### src/rtl/instr_fetch_unit.sv
// instr_fetch_unit: PC owner and instruction-memory fetch handshake with misaligned-target fault detection
module instr_fetch_unit #(
    parameter int               Width    = 32,
    parameter logic [Width-1:0] RESET_PC = '0
) (
    input  logic             clk,
    input  logic             rst,
    output logic             imem_req,
    output logic [Width-1:0] imem_addr,
    input  logic [Width-1:0] imem_rdata,
    input  logic             imem_ack,
    output logic [Width-1:0] instr,
    output logic             instr_valid,
    input  logic             instr_ready,
    input  logic [1:0]       PCsrc,
    input  logic [Width-1:0] ImmExt,
    input  logic [Width-1:0] ALUResult,
    output logic [Width-1:0] PC,
    output logic [Width-1:0] PCPlus4,
    output logic [31:0]      instret,
    output logic             fault,
    output logic [Width-1:0] fault_addr
);
    typedef enum logic [1:0] {BOOT, REQ, HOLD, FAULT} state_t;
    state_t           state_q, state_d;
    logic [Width-1:0] pc_q, pc_d, instr_q, instr_d, fault_addr_q, fault_addr_d, target;
    logic [31:0]      instret_q, instret_d;
    logic             fault_q, fault_d, commit, misaligned, alu_lsb_unused;
    assign alu_lsb_unused = ALUResult[0];
    assign imem_req    = state_q == REQ;
    assign imem_addr   = pc_q;
    assign instr_valid = state_q == HOLD;
    assign instr       = instr_q;
    assign PC          = pc_q;
    assign PCPlus4     = pc_q + Width'(4);
    assign instret     = instret_q;
    assign fault       = fault_q;
    assign fault_addr  = fault_addr_q;
    always_comb begin
        commit     = state_q == HOLD && instr_ready;
        // jalr clears the LSB before the alignment check, so only bit 1 can fault there
        target     = PCsrc == 2'b01 ? pc_q + ImmExt :
                     PCsrc == 2'b11 ? {ALUResult[Width-1:1], 1'b0} : pc_q + Width'(4);
        misaligned = |target[1:0];
        state_d    = state_q;
        case (state_q)
            BOOT:    state_d = REQ;
            REQ:     state_d = imem_ack ? HOLD : REQ;
            HOLD:    state_d = !instr_ready ? HOLD : misaligned ? FAULT : REQ;
            default: state_d = FAULT;
        endcase
        pc_d         = commit && !misaligned ? target : pc_q;
        instr_d      = state_q == REQ && imem_ack ? imem_rdata : instr_q;
        instret_d    = instret_q + 32'(commit);
        fault_d      = fault_q | (commit & misaligned);
        fault_addr_d = commit && misaligned ? target : fault_addr_q;
    end
    always_ff @(posedge clk or posedge rst) begin
        if (rst) begin
            state_q      <= BOOT;
            pc_q         <= RESET_PC;
            instr_q      <= Width'(32'h0000_0013);
            instret_q    <= '0;
            fault_q      <= 1'b0;
            fault_addr_q <= '0;
        end else begin
            state_q      <= state_d;
            pc_q         <= pc_d;
            instr_q      <= instr_d;
            instret_q    <= instret_d;
            fault_q      <= fault_d;
            fault_addr_q <= fault_addr_d;
        end
    end
endmodule
### config.mk
export PLATFORM = ihp-sg13g2
export DESIGN_NAME = instr_fetch_unit
export DESIGN_NICKNAME = d
export VERILOG_FILES = /design/src/rtl/instr_fetch_unit.sv
export SDC_FILE = /design/constraint.sdc
export NUM_CORES = 1
export LEC_CHECK = 0
export ABC_AREA = 1
export BUFFER_PORTS_ARGS = -buffer_cell sg13g2_buf_2
export CELL_PAD_IN_SITES_DETAIL_PLACEMENT = 0
export CELL_PAD_IN_SITES_GLOBAL_PLACEMENT = 1
export CORE_ASPECT_RATIO = 1.2
export CORE_UTILIZATION = 39
export CTS_CLUSTER_DIAMETER = 60
export CTS_CLUSTER_SIZE = 5
export DETAILED_ROUTE_END_ITERATION = 7
export GPL_TIMING_DRIVEN = 1
export PLACE_DENSITY_LB_ADDON = 0.1
export SLEW_MARGIN = 20
export SYNTH_ARGS = -nofsm -noshare
export SYNTH_HDL_FRONTEND = slang
export SYNTH_SLANG_ARGS = --single-unit
### constraint.sdc
create_clock -name clk -period 3.4 [get_ports clk]
set_input_delay 0.17 -clock clk [delete_from_list [all_inputs] [get_ports clk]]
set_output_delay 0.17 -clock clk [all_outputs]
set_load 0.01 [all_outputs]
Word level (Yosys, flattened, before mapping)

Index checks and enable logic that the tools add are counted.

Register bits: 131
Bits of input ports: 102
Logic and storage cells: 28

Add/subtract/negate cells: 3
Equality and inequality tests: 4
Mux-type cells: 6
Bitwise operators: 2
Reductions and logical operators: 7

Operators with widths:

| operator                                                         | count |
|---|---|
| 32-bit 2-to-1 mux                                                | 2 |
| 32-bit by 1-bit adder with 32-bit output                         | 1 |
| 32-bit by 3-bit adder with 32-bit output (second input constant) | 1 |
| 32-bit adder                                                     | 1 |
| 2-bit 2-to-1 mux                                                 | 3 |
| 2-bit case mux with 3 select lines                               | 1 |
| 2-bit by 1-bit == test with 1-bit output (second input constant) | 2 |
| 2-bit == test (second input constant)                            | 2 |
| 1-bit logical AND                                                | 4 |
| 2-bit zero test                                                  | 1 |
| 2-bit OR reduction                                               | 1 |
| 1-bit AND                                                        | 1 |
| 1-bit zero test                                                  | 1 |
| 1-bit OR                                                         | 1 |

Logic depth before layout (Yosys ltp)

Gate-level depths: netlist of the first run.

Word-level depth: 7
Mapped depth: 38
Depth with buffers taken out: 38

Worst setup path before layout of the first run

No wires, ideal clock.

Path type: register -> register
Start point: reg state_q[1]
End point: reg instret_q[31] (netlist: instret[31])
Setup time: 123 ps
Arrival: 2923 ps
Data required time: 3277 ps
Slack: 354 ps
Cell stages (with the launch flop): 37
Path buffers: 0
Period minus slack after synthesis: 3046 ps
Cells stage by stage: dfrbpq_1 -> inv_4 -> nor2_2 -> nand2_2 -> inv_4 -> nand2_2 -> nor2b_1 -> nand2_2 -> nor2b_2 -> nand2_2 -> nor2b_1 -> nand2_2 -> nor2b_2 -> nand2_2 -> nor2b_1 -> nand2_2 -> nor2b_2 -> nand2_2 -> nor2b_1 -> nand2_2 -> nor2b_2 -> nand2_2 -> nor2b_1 -> nand2_2 -> nor2b_2 -> nand2_2 -> nor2b_1 -> nand2_2 -> nor2b_2 -> nand2_2 -> nor2b_1 -> nand2_2 -> nor2b_2 -> nand2_2 -> nor2b_1 -> nand2_2 -> xnor2_1

Cells in the longest elaborated chain, start to end: 3

Ends and longest elaborated chain:

| what                                     | line | RTL |
|---|---|---|
| start: declaration                       | 25   | `state_t state_q, state_d;` |
| start signal: assignment                 | 67   | `state_q <= state_d;` |
| 2-bit == test                            | --   |  |
| net instr_valid                          | 13   | `output logic instr_valid,` |
| 1-bit logical AND                        | 40   | `commit = state_q == HOLD && instr_ready;` |
| 32-bit by 1-bit adder with 32-bit output | 54   | `instret_d = instret_q + 32'(commit);` |
| net instret_d[31]                        | 27   | `logic [31:0] instret_q, instret_d;` |
| end signal: assignment                   | 70   | `instret_q <= instret_d;` |
| end: declaration                         | 27   |  |

The timed path passes the listed nets, and every way through them passes these cells.
A chain may end at the register's enable or synchronous reset.

Worst setup path after layout of the first run

Start point: reg pc_q[2] (netlist: PC[2])
End point: out PCPlus4[14]

Cells in the longest elaborated chain, start to end: 1

Ends and longest elaborated chain:

| what                                     | line | RTL |
|---|---|---|
| start: declaration                       | 26   | `logic [Width-1:0] pc_q, pc_d, instr_q, instr_d, fault_addr_q, fault_addr_d, target;` |
| start signal: assignment                 | 68   | `pc_q <= pc_d;` |
| 32-bit by 3-bit adder with 32-bit output | 35   | `assign PCPlus4 = pc_q + Width'(4);` |
| end: declaration                         | 19   | `output logic [Width-1:0] PCPlus4,` |

Every way passes these cells.

==> flow_summary.ini, run 1 <==
[outcome]
outcome = complete, but fails checks
violations = max-fanout violations

[logic_synthesis]
syn_area_mm2 = 0.0136
synth_xor_area_share_pct = 6.92
synth_cell_type_count = 27
synth_nets = 975
synthCells = 873
synth-simple-area-share_pct = 21.6
seq_area_frac_synth_pct = 47.1
synth-compound-area-share_pct = 8.64
ys_warn_count = 1
synth_comb_area_leader = simple AND/OR/NAND/NOR gates
synth_seq_cells = 131
synth.avg_cell_area_um2 = 15.6
synthMuxAreaShare_pct = 7.45

[worst_setup_path]
critical-path-top-delay-family = buffers and inverters
critical_path.most_common_cell = buf_1
crit_fanout = 3
endpoint_kind = output port
slowest_delay_ns = 0.19
worst_ep_arrival_time_ns = 3.16
path_class = register to output port
cpMaxStageDelayCell = dfrbpq_2
path_buf_inv = 26
cp-start-kind = register
cp.required_ns = 3.23

[power_and_ir_drop]
vdd_drop_max_mv = 8.07
leakagePower_nw = 1070
p_per_area_mw_per_mm2 = 404

[timing]
fmax_ghz = 0.300
rsz0062_at_grt = true
hold_viol = 0
finalClockSkew_ns = 0.0214
slew_headroom_pct = 83.4
fin_crit_sh_pct = 98.1
totalNegativeSetupSlack_ns = 0
min_period_ns = 3.33
maxSlewViolCount = 0
hold_slack_ns = 0.0253
setup_violations = 0
drv_fanout = 1
worst_pin_slew_ns = 0.417
setup_slack_ns = 0.0652

[drt]
post_drt_wl_per_cell_um = 26.4
drc_errors = 0
drt-metal2-wl_um = 18900
detail_route.iter0.violations = 342
dr.pass1.iters = 4
wl_um = 35800
dr_wl_metal3_um = 16400
vias_per_cell = 5.21
wl_metal4_um = 454
ant_nets = 0
vias = 7062

[layout]
nNetsFinal = 1456
fin_util_pct = 56.1
stdcell_count = 1355
layout_common_cells = 297 x buf_2, 157 x buf_1, 144 x nand2_1
fillers = 1970
area_growth_pct = 40.4
antenna_cells = 0
mostFrequentLayoutCell = buf_2
drive_gt1_share_pct = 34.9

[clock_network]
cts_tree = built
cts-root-buf = buf_8
h-tree-depth = 5
cts_inserted_buffers = 49
cts_buffer_depth = 3
clk-insertion-delay-late_ns = 0.38
clkSinkCount = 131
clk_pin_slew_ns = 0.02

[global_routing]
top_usage_layer = Metal2
grt_pass1_vias = 7270
metal2_usage_pct = 21.8
metal4_usage_pct = 0
grt_pass1_wl_um = 51400
grt_max_degree = 17
antenna_found_initial = 0
track_usage_pct = 9.26
grt_overflow_total = 0
use_metal3_pct = 15.8

[floorplanning]
die_x_um = 206
taps = 0
die_area_mm2 = 0.0493
die_h_um = 240
io_pins = 297
coreArea_mm2 = 0.0341
initial_core_util_pct = 40.0
rows = 53

[placement]
port_buffers = 295
place.gp.congestion = 0.580
dp_cells = 1170
dpl_worst_slack_ns = 0.0421
place.detailed.hpwl_um = 27700

[min_path]
holdCritPathClass = input pin to register

[job]
cap_violations = 0
-- layer usage --
| metal | share of wire [%] | vias up |
|---|---|---|
| Metal3 | 46 | 77 |
| Metal1 | - | 3845 |
| Metal5 | 0 | - |
| Metal2 | 53 | 3140 |
| Metal4 | 1.3 | 0 |
-- final cells by class --
type | instances | area, um^2 | area share, %
Sequential cell | 131 | 6420 | 33.6
Multi-Input combinational cell | 579 | 6160 | 32.2
Timing Repair Buffer | 489 | 4420 | 23.1
Clock buffer | 49 | 1500 | 7.86
Inverter | 104 | 621 | 3.24
Clock inverter | 3 | 16.3 | 0.0853
-- kinds of logic after synthesis --
| family | after synthesis |
|---|---|
| AO/OA/AOI/OAI | 123 |
| XOR/XNOR | 65 |
| buffers and inverters | 163 |
| flip-flops | 131 |
| multiplexers | 56 |
| AND/OR/NAND/NOR | 335 |
-- worst register-to-register path: cells and delay by family, from the launching register on --
family	cells	stage delay, ns
buffers and inverters	2	0.12
AOI/OAI and AO/OA	1	0.06
and+or+nand+nor	36	2.75
DFF	1	0.22
-- synth_stat cells --
master	instances	area (um^2)
dfrbpq_1	131	6420
nor2b_2	8	102
buf_1	52	377
nand2b_2	6	87.1
buf_4	2	29.0
inv_2	10	72.6
a21oi_2	1	14.5
o21ai_1	57	517
and3_1	1	12.7
nor2b_1	10	90.7
buf_8	5	118
nor3_1	4	36.3
nor2_1	21	152
mux2_1	56	1020
xor2_1	19	276
a21oi_1	33	299
nand2_2	61	664
xnor2_1	46	668
a22oi_1	32	347
nand3b_1	1	12.7
nand2_1	152	1100
nor2_2	4	43.5
nand3_1	33	299
inv_4	6	65.3
nand2b_1	30	272
nor3_2	4	65.3
inv_1	88	479
-- state kept, by name, summed over array words and instances, names as in the netlist --
signal,cells
fault,1
instret,32
fault_addr,32
PC,32
instr,32
state_q,2
-- what timing repair did --
action                                  CTS  global route
endpoints found under the setup margin    3            15
gates cloned                              0             0
endpoints found under the hold margin    33             0
gates resized for setup                   6            26
pin swaps                                 2            17
setup buffers                             1            99
hold buffers                             33             0
-- metrics by stage --
stage	cell area (um^2)	power, mW
after floorplan	13600	4.60
after global placement	16200	5.62
after detailed placement	16200	5.64
after CTS	18300	7.67
after global routing	19100	8.16
final	19100	7.74
-- final timing paths --
| kind | from | end | slack (ns) | cells past startpoint |
|---|---|---|---|---|
| max | PC[2] | PCPlus4[14] | 0.07 | 35 |
| min | instr_ready | state_q[0] | 0.03 | 3 |
| max reg2reg | PC[1] | fault_addr[31] | 0.11 | 39 |
| min reg2reg | fault | fault | 0.28 | 1 |
| max in group asynchronous | rst | instr[19] | 2.28 | 6 |
| min in group asynchronous | rst | instret[20] | 0.16 | 2 |
-- power by group --
| part | internal (mW) | total (mW) | switching (mW) |
|---|---|---|---|
| Clock | 1.40 | 1.99 | 0.593 |
| Sequential | 2.89 | 3.18 | 0.291 |
| Combinational | 1.21 | 2.56 | 1.35 |
No activity file was read; power rests on OpenSTA's default activity.
==> run 2, diff against run 1 <==
- ABC_AREA: 1 -> unset
- CORE_UTILIZATION: 39 -> 41
==> flow_summary.ini, run 2 <==
[outcome]
outcome = complete, but fails checks
violations = max-fanout violations

[worst_setup_path]
path_buf_inv = 1
endpoint_kind = output port
slowest_delay_ns = 0.29
worst_ep_arrival_time_ns = 2.86
cpMaxStageDelayCell = and4_1
worstPathCellList = and4_1 > and4_2 > nand4_1 > nor3_2 > nand4_1 > or2_1 > nor3_2 > and4_1 > nand4_1 > xnor2_1 > buf_2
cp-start-kind = register
setup.worst_path.start = PC[3]
critical_path.most_common_cell = nand4_1
cp.required_ns = 3.23
regToRegStartpoint = PC[2]
critical-path-top-delay-family = simple AND/OR/NAND/NOR gates
path_class = register to output port
crit_fanout = 8

[floorplanning]
initial_core_util_pct = 42.1
coreArea_mm2 = 0.0354
die_x_um = 209
taps = 0
die_area_mm2 = 0.0509
io_pins = 297
die_h_um = 244
rows = 54

[layout]
antenna_cells = 0
design_area_mm2 = 0.0191
nNetsFinal = 1387
area_growth_pct = 28.4
drive_gt1_share_pct = 27.4
layout_common_cells = 295 x buf_2, 131 x dfrbpq_1, 101 x nand2_1
fin_util_pct = 54.1
mostFrequentLayoutCell = buf_2

[timing]
rsz0062_at_grt = false
slew_headroom_pct = 82.1
fmax_ghz = 0.330
setup_violations = 0
drv_fanout = 1
finalClockSkew_ns = 0.0149
fin_crit_sh_pct = 89.2
totalNegativeSetupSlack_ns = 0
worst_pin_slew_ns = 0.449
min_period_ns = 3.03
hold_viol = 0
maxSlewViolCount = 0

[clock_network]
cts_tree = built
cts_inserted_buffers = 49
h-tree-depth = 5
cts-root-buf = buf_8
clk-insertion-delay-late_ns = 0.37
cts_buffer_depth = 3
clkSinkCount = 131
clk_pin_slew_ns = 0.02
cts.repair.resized = 0

[logic_synthesis]
synth_area_leader_cell = dfrbpq_1
synth_top_area_share_pct = 43.1
syn_area_mm2 = 0.0149
ys_warn_count = 1
synth_area_leaders = dfrbpq_1 43%, mux2_1 8.3%, xnor2_1 7.8%, o21ai_1 5.1%, nand2_1 4.9%
synth_ff_type = dfrbpq_1
synthCells = 927
seq_area_frac_synth_pct = 43.1
synth_cell_type_count = 35
synth_commonest_cells = 131 x dfrbpq_1, 101 x nand2_1, 84 x o21ai_1, 80 x xnor2_1, 77 x nor2_1
yosysMostFrequentCell = dfrbpq_1
synth_seq_cells = 131
synth.avg_cell_area_um2 = 16.1
synth_nets = 1029

[job]
cap_violations = 0

[power_and_ir_drop]
p_per_area_mw_per_mm2 = 399
leakagePower_nw = 1150
vdd_drop_max_mv = 6.47

[drt]
drc_errors = 0
detail_route.iter0.violations = 410
vias = 7401
vias_per_cell = 5.76
ant_nets = 0
post_drt_wl_per_cell_um = 29.3
dr.pass1.iters = 5
wl_um = 37700

[global_routing]
track_usage_pct = 9.80
grt_max_degree = 17
antenna_found_initial = 0
grt_pass1_wl_um = 56700
grt_pass1_vias = 7859
grt_overflow_total = 0

[placement]
place.detailed.hpwl_um = 29600
place.gp.congestion = 0.571
port_buffers = 295
post_dp_cell_area_mm2 = 0.0170

[min_path]
holdCritPathClass = input pin to async pin
## run 2: changes by cell type after synthesis, sizes merged, moves of 16 or more
cell,delta
a21oi,+23
a22oi,-23
and2,+22
buf,+46
inv,-78
nand2,-111
nand2b,-16
nor2,+53
o21ai,+27
xnor2,+34
xor2,+18
## run 2: worst reg2reg max path, delay by kind of cell (launching register included)
family / cells / stage delay (ns)
compound gates: 6 / 1.32
xor+xnor: 1 / 0.22
buf+inv: 1 / 0.16
flops: 1 / 0.23
simple gates: 6 / 0.87
## run 2: path summary, 6_finish.rpt
check | endpoint | slack (ns) | cells past startpoint
worst max-delay path | PCPlus4[31] | 0.37 | 11
worst min-delay path | instret[27] | 0.10 | 2
worst max register to register | fault_addr[31] | 0.46 | 14
worst min register to register | instret[31] | 0.28 | 1
max in group asynchronous | instret[6] | 2.29 | 6
min in group clk | fault_addr[11] | 0.15 | 5
## run 2: layer usage
| layer | GRT usage, % | wire [um] |
|---|---|---|
| Metal3 | 16.1 | 17700 |
| Metal5 | 0 | 0 |
| Metal4 | 0.186 | 812 |
| Metal2 | 23.8 | 19200 |
## run 2: timing repair
action | CTS | global route
hold endpoints to repair | 34 | 0
setup buffers | 0 | 1
hold buffers | 34 | 0
setup endpoints to repair | 0 | 1
## run 2: cell families after synthesis
| group | count (synthesis) | synth area share [%] |
|---|---|---|
| AND/OR/NAND/NOR | 314 | 18.0 |
| XOR/XNOR | 117 | 11.4 |
| buffers and inverters | 131 | 8.53 |
| flip-flops | 131 | 43.1 |
| multiplexers | 68 | 8.28 |
| AO/OA/AOI/OAI | 166 | 10.7 |
## run 2: where the power goes
part	switching [mW]	internal (mW)	total, mW
logic	1.34	1.19	2.53
registers	0.289	2.84	3.13
clock network	0.583	1.39	1.98
## run 2: metrics by stage
step / power, mW / std cells / setup slack (ns) / hold slack [ns]
CTS: 7.68 / 1285 / 0.213 / 0.0823
global placement: 5.64 / 1199 / 0.467 / 0.270
global route: 8.06 / 1286 / 0.0987 / 0.0654
detailed placement: 5.65 / 1199 / 0.445 / 0.273
finish: 7.64 / 1286 / 0.367 / 0.103
floorplan: 4.82 / 927 / 0.783 / 0.251
## run 2: final cells by class
class                      count  area [um^2]
multi-input combinational    665         7210
timing repair buffer         412         3830
clock inverter                 3         16.3
fill                        2020        16200
clock buffer                  49         1500
inverter                      26          143
sequential                   131         6420
==> run 3, diff against run 2 <==
- CORE_UTILIZATION: 41 -> 37
- clock period: 3.4 -> 2.6 ns (I/O delays scaled with it)
==> flow_summary.ini, run 3 (synthesis gave the netlist of run 2 again) <==
[timing]
slew_headroom_pct = 85.1
min_period_ns = 2.59
fmax_ghz = 0.386
hold_viol = 0
setup_slack_ns = 0.0104
hold_slack_ns = 0.108
finalClockSkew_ns = 0.00748
drv_fanout = 1
fin_crit_sh_pct = 99.6
setup_violations = 0
worst_pin_slew_ns = 0.374
rsz0062_at_grt = true
maxSlewViolCount = 0

[worst_setup_path]
path_class = register to output port
reg2reg_depth = 17
endpoint_kind = output port
reg2reg_to = PC[30]
cp-start-kind = register
cp.required_ns = 2.47
rrSetupSlack_ns = 0.14
crit_fanout = 5
regToRegStartpoint = PC[3]
worst_ep_arrival_time_ns = 2.46

[drt]
vias = 7482
wl_metal4_um = 703
wl_um = 38900
ant_nets = 0
drc_errors = 0
dr.pass1.iters = 4
dr_wl_metal3_um = 19000
vias_per_cell = 5.63
post_drt_wl_per_cell_um = 29.3
detail_route.iter0.violations = 371
drt-metal2-wl_um = 19200

[power_and_ir_drop]
p_per_area_mw_per_mm2 = 518
power_mw = 10.1
power.internal_mw = 7.16
p_clk_share_pct = 25.8
switching_share_pct = 29.1
seqPwrFrac_pct = 40.4
p_sw_mw = 2.94
combPwrFrac_pct = 33.8
leakagePower_nw = 1370
vdd_drop_max_mv = 19.8

[clock_network]
cts_inserted_buffers = 49
clk-insertion-delay-late_ns = 0.37
cts_tree = built
h-tree-depth = 5
clk_pin_slew_ns = 0.03
cts_buffer_depth = 3
clkSinkCount = 131
cts-root-buf = buf_8

[floorplanning]
die_x_um = 218
coreArea_mm2 = 0.0394
io_pins = 297
die_h_um = 255
die_area_mm2 = 0.0556
rows = 57
initial_core_util_pct = 37.8
taps = 0

[placement]
place.gp.congestion = 0.563
port_buffers = 295
post_dp_cell_area_mm2 = 0.0172
dpl_worst_slack_ns = -0.0230
place.detailed.hpwl_um = 30500

[job]
cap_violations = 0

[global_routing]
grt_max_degree = 17
grt_pass1_vias = 8018
antenna_found_initial = 0
track_usage_pct = 9.20
grt_pass1_wl_um = 58100
grt_overflow_total = 0

[layout]
fillers = 2367
multi_input_area_mm2 = 0.00723
area_growth_pct = 31.0
layout_common_cells = 306 x buf_2, 127 x dfrbpq_1, 115 x buf_1
ff_latch_area_mm2 = 0.00642
design_area_mm2 = 0.0195
mostFrequentLayoutCell = buf_2
drive_gt1_share_pct = 28.2
antenna_cells = 0
nNetsFinal = 1431

[outcome]
outcome = complete, but fails checks
violations = max-fanout violations

[min_path]
holdCritPathClass = input pin to async pin
-- run 3: worst max-delay path, stage by stage (launching register included) --
cell      delay (ns)
dfrbpq_2        0.20
and4_1          0.18
and4_2          0.21
nand4_1         0.09
buf_2           0.11
nor3_2          0.11
nand4_1         0.12
buf_2           0.11
or2_1           0.13
nor3_2          0.12
and4_2          0.25
nand4_1         0.15
xnor2_1         0.14
buf_1           0.09
buf_2           0.08
-- run 3: metal layers --
layer   global-route usage, %  vias up  share of wire, %
Metal1                      -     3975                 -
Metal2                   21.1     3422                49
Metal3                   16.0       85                49
Metal4                  0.166        0               1.8
Metal5                      0        -                 0
-- run 3: layout make-up --
| cell class | instances | area share (%) |
|---|---|---|
| clock buffer | 49 | 7.71 |
| clock inverter | 3 | 0.0837 |
| inverter | 26 | 0.735 |
| multi-input combinational | 665 | 37.1 |
| sequential | 131 | 32.9 |
| timing repair buffer | 456 | 21.5 |
-- run 3: how the worst max path moves through the flow --
stage | startpoint | end
floorplan | rst | PC[0]
global placement | PC[4] | fault_addr[31]
detailed placement | PC[4] | fault_addr[31]
CTS | PC[4] | PCPlus4[29]
global route | PC[3] | PCPlus4[31]
finish | PC[3] | PCPlus4[31]
-- run 3: per-stage QoR --
step | cells | utilization, % | TNS [ns]
after detailed placement | 1219 | 43.6 | -0.0399
after CTS | 1313 | 49.1 | -0.000485
after global placement | 1219 | 43.6 | 0
after floorplan | 927 | - | 0
after global routing | 1330 | 49.5 | -0.972
final | 1330 | 49.5 | 0
-- run 3: power groups by stage --
stage / Combinational [mW] / Sequential (mW) / Clock (mW)
final: 3.41 / 4.08 / 2.60
after global routing: 3.79 / 4.15 / 2.74
after CTS: 3.40 / 4.08 / 2.63
after detailed placement: 3.34 / 4.10 / 0
after global placement: 3.35 / 4.09 / 0
after floorplan: 2.17 / 4.13 / 0
-- run 3: repair_timing --
| item | CTS | global route |
|---|---|---|
| endpoints found under the setup margin | 7 | 21 |
| hold buffers | 34 | 0 |
| hold endpoints to repair | 37 | 0 |
| resized for setup | 6 | 10 |
| setup buffers | 8 | 25 |
| pin swaps | 8 | 16 |
| gates cloned | 0 | 0 |
